[config.mk]
export PLATFORM = ihp-sg13g2
export DESIGN_NAME = pc_sequencer_flat
export DESIGN_NICKNAME = d
export VERILOG_FILES = /design/src/rtl/pc_sequencer_pkg.sv /design/src/rtl/pc_sequencer_if.sv /design/src/rtl/pc_sequencer.sv /design/src/flat_wrapper.sv
export SDC_FILE = /design/constraint.sdc
export NUM_CORES = 1
export LEC_CHECK = 0
export CORE_AREA = 20 20 115 118
export DETAILED_ROUTE_END_ITERATION = 12
export DIE_AREA = 0 0 135 138
export DONT_BUFFER_PORTS = 1
export HOLD_SLACK_MARGIN = 0.02
export SYNTH_ARGS = -nofsm -noshare
export SYNTH_HDL_FRONTEND = slang
export SYNTH_SLANG_ARGS = --single-unit
[constraint.sdc]
create_clock -name clk -period 1.1 [get_ports clk]
set_clock_uncertainty 0.1 [all_clocks]
set_input_delay 0.055 -clock clk [delete_from_list [all_inputs] [get_ports clk]]
set_output_delay 0.055 -clock clk [all_outputs]
set_load 0.01 [all_outputs]
[src/rtl/pc_sequencer_pkg.sv]
// Shared CPU definitions for the program-counter sequencer: widths, reset
// vector, PC-operation and stack-command encodings, sequencer states.
package pc_sequencer_pkg;

  localparam int DEF_PC_WIDTH = 11;
  localparam logic [DEF_PC_WIDTH-1:0] RESET_VEC = 11'h7FF;

  typedef enum logic [2:0] {
    OP_INC    = 3'd0,
    OP_GOTO   = 3'd1,
    OP_CALL   = 3'd2,
    OP_RETLW  = 3'd3,
    OP_PCL_WR = 3'd4,
    OP_SKIP   = 3'd5
  } pc_op_e;

  typedef enum logic [1:0] {
    STK_NOP  = 2'b00,
    STK_PUSH = 2'b01,
    STK_POP  = 2'b10
  } stk_cmd_e;

  typedef enum logic {
    ST_RUN   = 1'b0,
    ST_FLUSH = 1'b1
  } seq_state_e;

endpackage

[src/rtl/pc_sequencer_if.sv]
// Execute-stage to sequencer bundle: PC operation and operands in, fetch
// address, stack command and status out.
interface pc_sequencer_if
  import pc_sequencer_pkg::*;
#(
  parameter int PC_WIDTH = DEF_PC_WIDTH
);
  logic [2:0]          pc_op;
  logic [8:0]          k;
  logic [7:0]          pcl_data;
  logic [1:0]          pa;
  logic [PC_WIDTH-1:0] stack_top;
  logic [PC_WIDTH-1:0] pc;
  stk_cmd_e            stk_cmd;
  logic [PC_WIDTH-1:0] stk_data;
  logic                flush;
  logic                stk_overflow;
  logic                stk_underflow;

  modport master (
    output pc_op, k, pcl_data, pa, stack_top,
    input  pc, stk_cmd, stk_data, flush, stk_overflow, stk_underflow
  );

  modport slave (
    input  pc_op, k, pcl_data, pa, stack_top,
    output pc, stk_cmd, stk_data, flush, stk_overflow, stk_underflow
  );
endinterface

[src/rtl/pc_sequencer.sv]
// Two-stage fetch/execute program-counter sequencer with return-stack
// command generation, depth tracking and sticky overflow/underflow flags.
//
//   state    | meaning
//   ST_RUN   | executing instruction normally, pc_op honoured
//   ST_FLUSH | instruction in execute is squashed, pc_op treated as INC
module pc_sequencer
  import pc_sequencer_pkg::*;
#(
  parameter int PC_WIDTH = DEF_PC_WIDTH
) (
  input  logic           clk,
  input  logic           rst_n,
  pc_sequencer_if.slave  bus
);

  localparam logic [PC_WIDTH-1:0] PC_ONE   = PC_WIDTH'(1);
  localparam logic [PC_WIDTH-1:0] PC_RESET = {PC_WIDTH{1'b1}};

  seq_state_e          state, state_nxt;
  logic [PC_WIDTH-1:0] pc, pc_nxt;
  logic [1:0]          depth;
  logic                overflow, underflow;
  stk_cmd_e            stk_cmd;

  always_ff @(posedge clk or negedge rst_n) begin
    if (!rst_n) begin
      state <= ST_FLUSH;
      pc    <= PC_RESET;
    end else begin
      state <= state_nxt;
      pc    <= pc_nxt;
    end
  end

  always_comb begin
    state_nxt = ST_RUN;
    pc_nxt    = pc + PC_ONE;
    stk_cmd   = STK_NOP;
    if (state == ST_RUN) begin
      case (pc_op_e'(bus.pc_op))
        OP_GOTO: begin
          pc_nxt    = PC_WIDTH'({bus.pa, bus.k});
          state_nxt = ST_FLUSH;
        end
        OP_CALL: begin
          pc_nxt    = PC_WIDTH'({bus.pa, 1'b0, bus.k[7:0]});
          stk_cmd   = STK_PUSH;
          state_nxt = ST_FLUSH;
        end
        OP_RETLW: begin
          pc_nxt    = bus.stack_top;
          stk_cmd   = STK_POP;
          state_nxt = ST_FLUSH;
        end
        OP_PCL_WR: begin
          pc_nxt    = PC_WIDTH'({bus.pa, 1'b0, bus.pcl_data});
          state_nxt = ST_FLUSH;
        end
        OP_SKIP: begin
          state_nxt = ST_FLUSH;
        end
        default: ;
      endcase
    end
    // The stack must never see a command while the core is held in reset.
    if (!rst_n) stk_cmd = STK_NOP;
  end

  // Overflowing push overwrites the oldest entry, so depth saturates at 2.
  always_ff @(posedge clk or negedge rst_n) begin
    if (!rst_n) begin
      depth     <= 2'd0;
      overflow  <= 1'b0;
      underflow <= 1'b0;
    end else begin
      case (stk_cmd)
        STK_PUSH: begin
          if (depth == 2'd2) overflow <= 1'b1;
          else               depth    <= depth + 2'd1;
        end
        STK_POP: begin
          if (depth == 2'd0) underflow <= 1'b1;
          else               depth     <= depth - 2'd1;
        end
        default: ;
      endcase
    end
  end

  assign bus.pc            = pc;
  assign bus.stk_cmd       = stk_cmd;
  assign bus.stk_data      = pc;
  assign bus.flush         = (state == ST_FLUSH);
  assign bus.stk_overflow  = overflow;
  assign bus.stk_underflow = underflow;

endmodule
[src/flat_wrapper.sv]
// flat-port wrapper written by rule: the top's interface ports become plain ports
module pc_sequencer_flat import pc_sequencer_pkg::*;
#(
  parameter int PC_WIDTH = DEF_PC_WIDTH
)
  (clk, rst_n, bus_pc_op, bus_k, bus_pcl_data, bus_pa, bus_stack_top, bus_pc, bus_stk_cmd, bus_stk_data, bus_flush, bus_stk_overflow, bus_stk_underflow);
  pc_sequencer_if #(.PC_WIDTH(PC_WIDTH)) bus_i ();
  input  logic clk;
  input  logic rst_n;
  input wire logic [$bits(bus_i.pc_op)-1:0] bus_pc_op;
  input wire logic [$bits(bus_i.k)-1:0] bus_k;
  input wire logic [$bits(bus_i.pcl_data)-1:0] bus_pcl_data;
  input wire logic [$bits(bus_i.pa)-1:0] bus_pa;
  input wire logic [$bits(bus_i.stack_top)-1:0] bus_stack_top;
  output wire logic [$bits(bus_i.pc)-1:0] bus_pc;
  output wire logic [$bits(bus_i.stk_cmd)-1:0] bus_stk_cmd;
  output wire logic [$bits(bus_i.stk_data)-1:0] bus_stk_data;
  output wire logic [$bits(bus_i.flush)-1:0] bus_flush;
  output wire logic [$bits(bus_i.stk_overflow)-1:0] bus_stk_overflow;
  output wire logic [$bits(bus_i.stk_underflow)-1:0] bus_stk_underflow;
  assign bus_i.pc_op = bus_pc_op;
  assign bus_i.k = bus_k;
  assign bus_i.pcl_data = bus_pcl_data;
  assign bus_i.pa = bus_pa;
  assign bus_i.stack_top = bus_stack_top;
  assign bus_pc = bus_i.pc;
  assign bus_stk_cmd = bus_i.stk_cmd;
  assign bus_stk_data = bus_i.stk_data;
  assign bus_flush = bus_i.flush;
  assign bus_stk_overflow = bus_i.stk_overflow;
  assign bus_stk_underflow = bus_i.stk_underflow;
  pc_sequencer #(.PC_WIDTH(PC_WIDTH)) u_core (.clk(clk), .rst_n(rst_n), .bus(bus_i));
endmodule
==> impl_metrics.ini, run 1 <==
[outcome]
outcome = finished with violations
violations = negative hold slack

[routing]
antenna_violating_nets_post_route = 0
drc = 0
drt_first_iter_violations = 93
num_vias = 1170
drt-pass1-iter-count = 4
route.final.wire_length_um = 5856
drt-wirelength-per-cell_um = 32.00
vias_per_cell = 6.393

[sta]
fanout_violations = 0
finalHoldWorstSlack_ps = -144.3
timing.final.hold_violations = 23
fin_setup_tns_ps = 0
final_min_period_over_clock_period = 0.9750
worst_pin_slew_ps = 267.7
setup_violating_endpoint_count_in_the_final_report = 0
rsz0062_at_grt = no
final_max_slew_viol_count = 0
slew_headroom = 0.8932
max_freq_mhz = 932.4
finalCriticalPeriod_ps = 1073

[layout]
multi_input_area_mm2 = 0.001176
antenna_cells_inserted = 0
fillCellCount = 629
layout-area-overhead-vs-synth_pct = 24.54
layout_cell_share_with_drive_strength_beyond_1 = 0.1093
final_net_count = 220
sequential_cell_area_um2 = 785.6

[global_route]
grt_max_degree = 24
gr-total-overflow = 0
first_global_vias = 1197
grtUsageTotal = 0.04359
wire_length_of_the_first_global_routing_pass_um = 8625
grt_antenna_before_repair = 0

[synthesis]
synth_fp_nets = 185
main_combinational_cell_family_by_area_after_synthesis = simple AND/OR/NAND/NOR gates
netlist_instances = 150
synth-compound-area-share = 0.1430
ys_ff_latch = 16
netlist_area_mm2 = 0.002166
post_synth_and_or_nand_nor_area_fraction = 0.2354
post_synth.cell_area_avg_um2 = 14.44
yosysWarnings = 1
ys_dominant_reg_cell = dfrbpq_1
synth-seq-area-share = 0.3619
synth-xor-area-share = 0.05361
post_synth_num_cell_types = 30
synth_mux_area_frac = 0.1005

[clock_network]
cts-root-to-sink-buffers = 2
post_cts_hold_buffer_count = 31
clk_transition_reported_paths_ps = 40
tritoncts = done
cts_root_buf = buf_4
htreeDepth = 2
clock-sinks = 16
clock_insertion_delay_at_the_later_pin_of_the_skew_report_ps = 180
cts-buffers-inserted = 5

[setup_path]
crit_buf_inv = 2
crit_arrival_ps = 1020
critPathLaunchType = input pin
critical_path.most_common_cell = dlygate4sd3_1
crit_fanout = 2
timing.critical_path.depth = 5
critical_path_required_ps = 1050
timing.setup.critical_path_class = input pin to register
timing.critical_path.cells = dlygate4sd3_1 > a22oi_1 > dlygate4sd3_1 > nor2_1 > a221oi_1
rr_startpoint = u_core.bus.pc[4]
setup.worst_path.end_class = register
worstSetupEndpoint = u_core.bus.pc[1]
r2r_cells = 4
timing.critical_path.max_delay_family = buffers and inverters
critPathSlowestCell = dlygate4sd3_1
critPathMaxStageDelay_ps = 400
worstReg2RegEnd = u_core.bus.pc[10]
startpoint = bus_k[1]
worst-r2r-setup-slack_ps = 50

[worst_hold_path]
hp-class = input pin to register

[placed_design]
port-buffer-count = 0
place_congestion = 0.5366
hpwl_um = 4397

[flow_run]
timing.max_cap.violations = 0

[die]
io_pins = 62
initial_core_util = 0.2424
well_tap_count = 0
floorplan.core_area_mm2 = 0.008936
die_w_um = 135
fp.dieArea_mm2 = 0.01863
floorplan.die.height_um = 138
placementRows = 25

[power_and_ir_drop]
cellLeakagePower_nw = 399.8
powerDensity_mw_per_mm2 = 758.1
vdd_ir_drop_max_uv = 4051
==> flip-flops by register name, indices dropped and copies added (netlist names) <==
register / cells
u_core.bus.stk_underflow: 1
u_core.bus.stk_overflow: 1
u_core.bus.flush: 1
u_core.bus.pc: 11
u_core.depth: 2
==> stage by stage <==
step,power (mW),utilization,worst slack (ps),cells,instance area (µm²)
after floorplan,1.585,-,143.3,150,2166
after global placement,1.664,0.2339,107.2,143,2090
after detailed placement,1.677,0.2339,56.55,143,2090
after CTS,2.060,0.3003,19.96,181,2684
after global routing,2.180,0.3019,0.2206,183,2698
final,2.045,0.3019,27.49,183,2698
==> cells by family after synthesis <==
group,count (synthesis)
buffers and inverters,31
AND/OR/NAND/NOR,55
AO/OA/AOI/OAI,28
XOR/XNOR,8
multiplexers,12
flip-flops,16
==> report_power, final <==
part,internal (mW),total [mW],switching [mW]
Clock,0.166,0.299,0.132
Sequential,1.03,1.16,0.123
Combinational,0.272,0.590,0.318
Total,1.47,2.05,0.573
==> cell usage in the layout, fill, tap and decap left out <==
| master | n |
|---|---|
| nor2b_2 | 2 |
| nor3_2 | 1 |
| inv_1 | 14 |
| or3_1 | 1 |
| and2_1 | 3 |
| o21ai_1 | 6 |
| a22oi_1 | 13 |
| buf_4 | 5 |
| nor4_1 | 1 |
| buf_2 | 4 |
| xnor2_1 | 7 |
| xor2_1 | 1 |
| nor4_2 | 2 |
| nor2b_1 | 3 |
| nand4_1 | 2 |
| nand2_1 | 6 |
| buf_1 | 13 |
| nor2_2 | 3 |
| nand3_1 | 20 |
| nand2b_1 | 1 |
| and3_2 | 1 |
| a21oi_2 | 1 |
| nor3_1 | 1 |
| a21oi_1 | 2 |
| dfrbpq_2 | 1 |
| dfrbpq_1 | 15 |
| nor2_1 | 8 |
| a21o_1 | 3 |
| a221oi_1 | 3 |
| mux2_1 | 12 |
| dlygate4sd3_1 | 28 |
==> repair_timing <==
item | 4_1_cts | 5_1_grt
endpoints found under the setup margin | 1 | 10
cloned | 0 | 0
setup buffers | 2 | 4
pin swaps | 1 | 4
endpoints found under the hold margin | 31 | 21
resized for setup | 0 | 7
==> synthesized netlist by cell type, drive strengths merged, types with 5 or more instances <==
cell    count  share of area
inv        14          0.035
nor2b       5          0.023
nand2       6          0.020
buf        17          0.070
xnor2       7          0.047
o21ai       6          0.025
nand3      20          0.084
mux2       12           0.10
nor2       11          0.039
a22oi      13          0.065
dfrbpq     16           0.36
==> area by class of cell <==
class,count,share of cell area
Sequential cell,16,0.2912
Inverter,14,0.02824
Clock buffer,5,0.02690
Timing Repair Buffer,45,0.2179
Multi-Input combinational cell,103,0.4358
==> layer usage <==
metal	vias up	wire length (µm)	GRT usage
Metal1	599	-	-
Metal2	550	3206	0.1135
Metal3	21	2550	0.06570
Metal4	0	99	0.0002467
Metal5	-	0	0
==> worst min-delay path by stage <==
stage	to	depth (start not counted)	slack [ps]	from
floorplan	u_core.bus.pc[0]	1	40	bus_pcl_data[0]
global placement	u_core.bus.pc[2]	1	40	bus_pcl_data[2]
detailed placement	u_core.bus.pc[1]	1	40	bus_pcl_data[1]
CTS	u_core.bus.stk_underflow	0	-130	rst_n
global route	u_core.bus.pc[1]	0	-130	rst_n
finish	u_core.depth[1]	1	-140	bus_pc_op[0]
No activity file was read; power rests on OpenSTA's default activity.
==> run 2, diff against run 1 <==
--- a/config.mk
+++ b/config.mk
@@ -5,11 +5,15 @@
 export SDC_FILE = /design/constraint.sdc
 export NUM_CORES = 1
 export LEC_CHECK = 0
+export CAP_MARGIN = 20
+export CELL_PAD_IN_SITES_DETAIL_PLACEMENT = 1
+export CELL_PAD_IN_SITES_GLOBAL_PLACEMENT = 1
 export CORE_AREA = 20 20 115 118
 export DETAILED_ROUTE_END_ITERATION = 12
 export DIE_AREA = 0 0 135 138
 export DONT_BUFFER_PORTS = 1
 export HOLD_SLACK_MARGIN = 0.02
+export PLACE_DENSITY_LB_ADDON = 0.1
 export SYNTH_ARGS = -nofsm -noshare
 export SYNTH_HDL_FRONTEND = slang
 export SYNTH_SLANG_ARGS = --single-unit
==> impl_metrics.ini, run 2 (synthesis results as in run 1) <==
[flow_run]
timing.max_cap.violations = 0

[placed_design]
dpl.cell_count = 143
hpwl_um = 4496
place_congestion = 0.5389
port-buffer-count = 0

[die]
die_w_um = 135
floorplan.core_area_mm2 = 0.008936
floorplan.die.height_um = 138
io_pins = 62
initial_core_util = 0.2424
placementRows = 25
well_tap_count = 0
fp.dieArea_mm2 = 0.01863

[layout]
largest_reg_flops = 11
layout-area-overhead-vs-synth_pct = 26.05
layout_cell_share_with_drive_strength_beyond_1 = 0.07568
layout_commonest_cell = dlygate4sd3_1
fillCellCount = 660
number_of_standard_cells_in_the_final_layout_excluding_fillers = 185
layout_top_registers = u_core.bus.pc: 11 flops, u_core.depth: 2 flops
layout.core_utilization = 0.3056
antenna_cells_inserted = 0
layout_common_cells = 30 x dlygate4sd3_1, 20 x nand3_1, 16 x dfrbpq_1, 15 x buf_1, 14 x inv_1
largest-register = u_core.bus.pc
final_net_count = 222

[sta]
final_max_slew_viol_count = 0
timing.final.hold_violations = 17
rsz0062_at_grt = yes
final_min_period_over_clock_period = 0.9808
max_freq_mhz = 926.9
fanout_violations = 0
worst_pin_slew_ps = 271.1
slew_headroom = 0.8919
finalCriticalPeriod_ps = 1079
finalHoldWorstSlack_ps = -136.5
setup_violating_endpoint_count_in_the_final_report = 0

[routing]
antenna_violating_nets_post_route = 0
drt-pass1-iter-count = 6
vias_per_cell = 6.422
drt_first_iter_violations = 46
num_vias = 1188
drt-wirelength-per-cell_um = 32.08
drc = 0
route.final.wire_length_um = 5935

[clock_network]
htreeDepth = 2
clock_insertion_delay_at_the_later_pin_of_the_skew_report_ps = 190
cts-root-to-sink-buffers = 2
cts_root_buf = buf_4
cts-buffers-inserted = 5
tritoncts = done
clock-sinks = 16
clk_transition_reported_paths_ps = 40

[setup_path]
critical_path_required_ps = 1060
r2r_cells = 4
critPathSlowestCell = dlygate4sd3_1
crit_fanout = 2
timing.setup.critical_path_class = input pin to register
worstSetupEndpoint = u_core.bus.pc[3]
startpoint = bus_k[3]
worst-r2r-setup-slack_ps = 70
worstReg2RegEnd = u_core.bus.pc[10]
critPathMaxStageDelay_ps = 370
crit_arrival_ps = 1040
setup.worst_path.end_class = register
critPathLaunchType = input pin
timing.critical_path.cells = dlygate4sd3_1 > nand3_1 > dlygate4sd3_1 > nand3_1 > a22oi_1
rr_startpoint = u_core.bus.pc[6]

[power_and_ir_drop]
combPwrFrac = 0.298
net-switching-power_uw = 586.7
powerDensity_mw_per_mm2 = 757.9
vdd_ir_drop_max_uv = 6040
cellLeakagePower_nw = 386.8
power.clock.fraction = 0.151
power.sequential.fraction = 0.551
swShare = 0.2835
p_int_mw = 1.482

[outcome]
violations = negative hold slack
outcome = finished with violations

[global_route]
grt_max_degree = 24
gr-total-overflow = 0
grtUsageTotal = 0.04343
grt_antenna_before_repair = 0
first_global_vias = 1265
wire_length_of_the_first_global_routing_pass_um = 8690

[worst_hold_path]
hp-class = input pin to asynchronous set/reset pin
-- run 2: layout make-up --
class	count	area, µm²	share of cell area
clock buffer	5	72.58	0.02658
inverter	14	76.20	0.02791
multi-input combinational	103	1161	0.4253
sequential	16	783.8	0.2870
timing repair buffer	47	636.9	0.2332
-- run 2: critical path, delay by kind of cell --
family / cells / cell delay (ps)
buf+inv: 2 / 740
simple gates: 2 / 140
compound gates: 1 / 100
-- run 2: how the worst min path moves through the flow --
stage               slack [ps]                 endpoint  depth (start not counted)       startpoint
finish                    -140         u_core.bus.pc[3]                          0            rst_n
global route              -150  u_core.bus.stk_overflow                          0            rst_n
CTS                       -130  u_core.bus.stk_overflow                          0            rst_n
detailed placement          40         u_core.bus.pc[0]                          1  bus_pcl_data[0]
global placement            50         u_core.bus.pc[0]                          1  bus_pcl_data[0]
floorplan                   40         u_core.bus.pc[0]                          1  bus_pcl_data[0]
-- run 2: power by group through the flow --
stage	sequential, mW	combinational (mW)	clock [mW]
2_1_floorplan	1.14	0.447	0
3_3_place_gp	1.14	0.532	0
3_5_place_dp	1.15	0.528	0
4_1_cts	1.14	0.604	0.320
5_1_grt	1.16	0.695	0.342
6_report	1.14	0.617	0.313
-- run 2: metal layers --
layer   vias to the layer above  GRT usage  wire, µm
Metal4                        0  0.0002467        51
Metal1                      607          -         -
Metal3                       14    0.06744      2631
Metal2                      567     0.1105      3252
Metal5                        -          0         0
-- run 2: stage by stage --
step           area, µm²  worst slack (ps)  power [mW]  hold slack [ps]  TNS, ps
2_1_floorplan       2166             143.3       1.585            36.59        0
3_3_place_gp        2088             90.22       1.676            49.20        0
3_5_place_dp        2088             43.89       1.677            42.26        0
4_1_cts             2642             14.47       2.063           -135.0        0
5_1_grt             2731           -0.4301       2.193           -145.4  -0.4301
6_report            2731             21.15       2.070           -136.5        0
-- run 2: timing repair --
item,in CTS,in global routing
gates resized for setup,0,4
pin swaps,1,8
hold buffers,29,3
endpoints found under the setup margin,2,10
hold endpoints to repair,31,20
setup buffers,1,4
==> run 3, diff against run 2 <==
--- a/config.mk
+++ b/config.mk
@@ -9,11 +9,12 @@
 export CELL_PAD_IN_SITES_DETAIL_PLACEMENT = 1
 export CELL_PAD_IN_SITES_GLOBAL_PLACEMENT = 1
 export CORE_AREA = 20 20 115 118
+export CTS_BUF_LIST = sg13g2_buf_4
 export DETAILED_ROUTE_END_ITERATION = 12
 export DIE_AREA = 0 0 135 138
 export DONT_BUFFER_PORTS = 1
 export HOLD_SLACK_MARGIN = 0.02
-export PLACE_DENSITY_LB_ADDON = 0.1
+export PLACE_DENSITY = 0.49
 export SYNTH_ARGS = -nofsm -noshare
 export SYNTH_HDL_FRONTEND = slang
 export SYNTH_SLANG_ARGS = --single-unit
==> impl_metrics.ini, run 3 (synthesis results as in run 1) <==
[setup_path]
r2r_cells = 6
critical_path.most_common_cell = dlygate4sd3_1
worstReg2RegEnd = u_core.depth[0]
worst-r2r-setup-slack_ps = 50
timing.critical_path.cells = dlygate4sd3_1 > a22oi_1 > dlygate4sd3_1 > nor2_1 > a221oi_1
crit_fanout = 2
critPathLaunchType = input pin
critical_path_required_ps = 1040
crit_buf_inv = 2
crit_arrival_ps = 1020
timing.critical_path.depth = 5
startpoint = bus_k[2]
timing.critical_path.max_delay_family = buffers and inverters
rr_startpoint = u_core.bus.flush
worstSetupEndpoint = u_core.bus.pc[2]
setup.worst_path.end_class = register
critPathMaxStageDelay_ps = 390
timing.setup.critical_path_class = input pin to register
critPathSlowestCell = dlygate4sd3_1

[sta]
slew_headroom = 0.8089
timing.final.hold_violations = 3
fanout_violations = 1
fin_setup_tns_ps = 0
worst_pin_slew_ps = 479.3
final_max_slew_viol_count = 0
finalHoldWorstSlack_ps = -138.8
max_freq_mhz = 928.8
setup_violating_endpoint_count_in_the_final_report = 0
final_min_period_over_clock_period = 0.9788
finalCriticalPeriod_ps = 1077

[die]
fp.dieArea_mm2 = 0.01863
floorplan.core_area_mm2 = 0.008936
die_w_um = 135
initial_core_util = 0.2424
well_tap_count = 0
placementRows = 25
floorplan.die.height_um = 138
io_pins = 62

[layout]
layout_cell_share_with_drive_strength_beyond_1 = 0.1038
layout-area-overhead-vs-synth_pct = 24.04
layout_top_registers = u_core.bus.pc: 11 flops, u_core.depth: 2 flops
antenna_cells_inserted = 0
largest_reg_flops = 11
layout.core_utilization = 0.3007
post_layout_instance_area_mm2 = 0.002687
layout_commonest_cell = dlygate4sd3_1
layout_common_cells = 27 x dlygate4sd3_1, 20 x nand3_1, 15 x buf_1, 15 x dfrbpq_1, 14 x inv_1
largest-register = u_core.bus.pc
final_net_count = 220

[clock_network]
clock-sinks = 16
cts-buffers-inserted = 5
htreeDepth = 2
cts_root_buf = buf_4
clk_transition_reported_paths_ps = 40
cts-root-to-sink-buffers = 2
clock_insertion_delay_at_the_later_pin_of_the_skew_report_ps = 180
tritoncts = done

[power_and_ir_drop]
cellLeakagePower_nw = 389.2
powerDensity_mw_per_mm2 = 762.9
vdd_ir_drop_max_uv = 4557

[global_route]
grtUsageTotal = 0.04256
first_global_vias = 1146
grt_antenna_before_repair = 0
grt_max_degree = 24
gr-total-overflow = 0
wire_length_of_the_first_global_routing_pass_um = 8503

[placed_design]
hpwl_um = 4554
port-buffer-count = 0
placedInstanceArea_mm2 = 0.002112
place_congestion = 0.5387

[outcome]
outcome = finished with violations
violations = negative hold slack, max-fanout violations

[routing]
vias_per_cell = 6.350
metal3WireLength_um = 2285
antenna_violating_nets_post_route = 0
num_vias = 1162
dr.max_layer_used = Metal4
drt_first_iter_violations = 64
drt-pass1-iter-count = 4
routed-wl-metal4_um = 139
drc = 0
drt-wirelength-per-cell_um = 33.81
route.final.wire_length_um = 6188
detail_route.wirelength.metal2_um = 3762

[worst_hold_path]
hp-class = input pin to register

[flow_run]
timing.max_cap.violations = 0
-- run 3: worst min-delay path by stage --
stage | to | cells after the start | start
floorplan | u_core.bus.pc[0] | 1 | bus_pcl_data[0]
global placement | u_core.bus.pc[1] | 1 | bus_pcl_data[1]
detailed placement | u_core.bus.pc[1] | 1 | bus_pcl_data[1]
CTS | u_core.bus.pc[8] | 0 | rst_n
global route | u_core.depth[1] | 1 | bus_pc_op[0]
finish | u_core.depth[1] | 1 | bus_pc_op[0]
-- run 3: worst register-to-register path, delay by kind of cell, from the launching register on --
| kind | cells | stage delay, ps |
|---|---|---|
| AO/OA/AOI/OAI | 1 | 90 |
| buffers and inverters | 2 | 200 |
| flip-flops | 1 | 200 |
| AND/OR/NAND/NOR | 3 | 350 |
-- run 3: repair_timing --
action,in CTS,in global routing
cloned,0,0
setup buffers,1,3
endpoints found under the hold margin,29,19
setup endpoints to repair,1,5
pin swaps,1,3
hold buffers,25,2
gates resized for setup,0,6
-- run 3: routing by layer --
metal / up-vias / global-route usage
Metal1: 600 / -
Metal2: 541 / 0.1211
Metal3: 21 / 0.05604
Metal4: 0 / 0.0002467
Metal5: - / 0
-- run 3: power by group --
part	internal, mW	switching, mW
registers	1.03	0.119
clock network	0.166	0.130
logic	0.275	0.328
total	1.47	0.577
-- run 3: per-stage QoR --
stage	total power [mW]	worst slack (ps)	std cells	hold WS (ps)
2_1_floorplan	1.585	143.3	150	36.59
3_3_place_gp	1.669	97.04	146	40.90
3_5_place_dp	1.679	69.14	146	41.24
4_1_cts	2.048	4.156	177	-131.0
5_1_grt	2.172	-30.25	183	-120.3
6_report	2.050	23.30	183	-138.8
-- run 3: layout make-up --
cell class | instances | area [µm²]
multi-input cells | 103 | 1176
repair buffers | 45 | 577.0
clock buffers | 5 | 72.58
fillers | 659 | 6249
inverters | 14 | 76.20
flip-flops and latches | 16 | 785.6
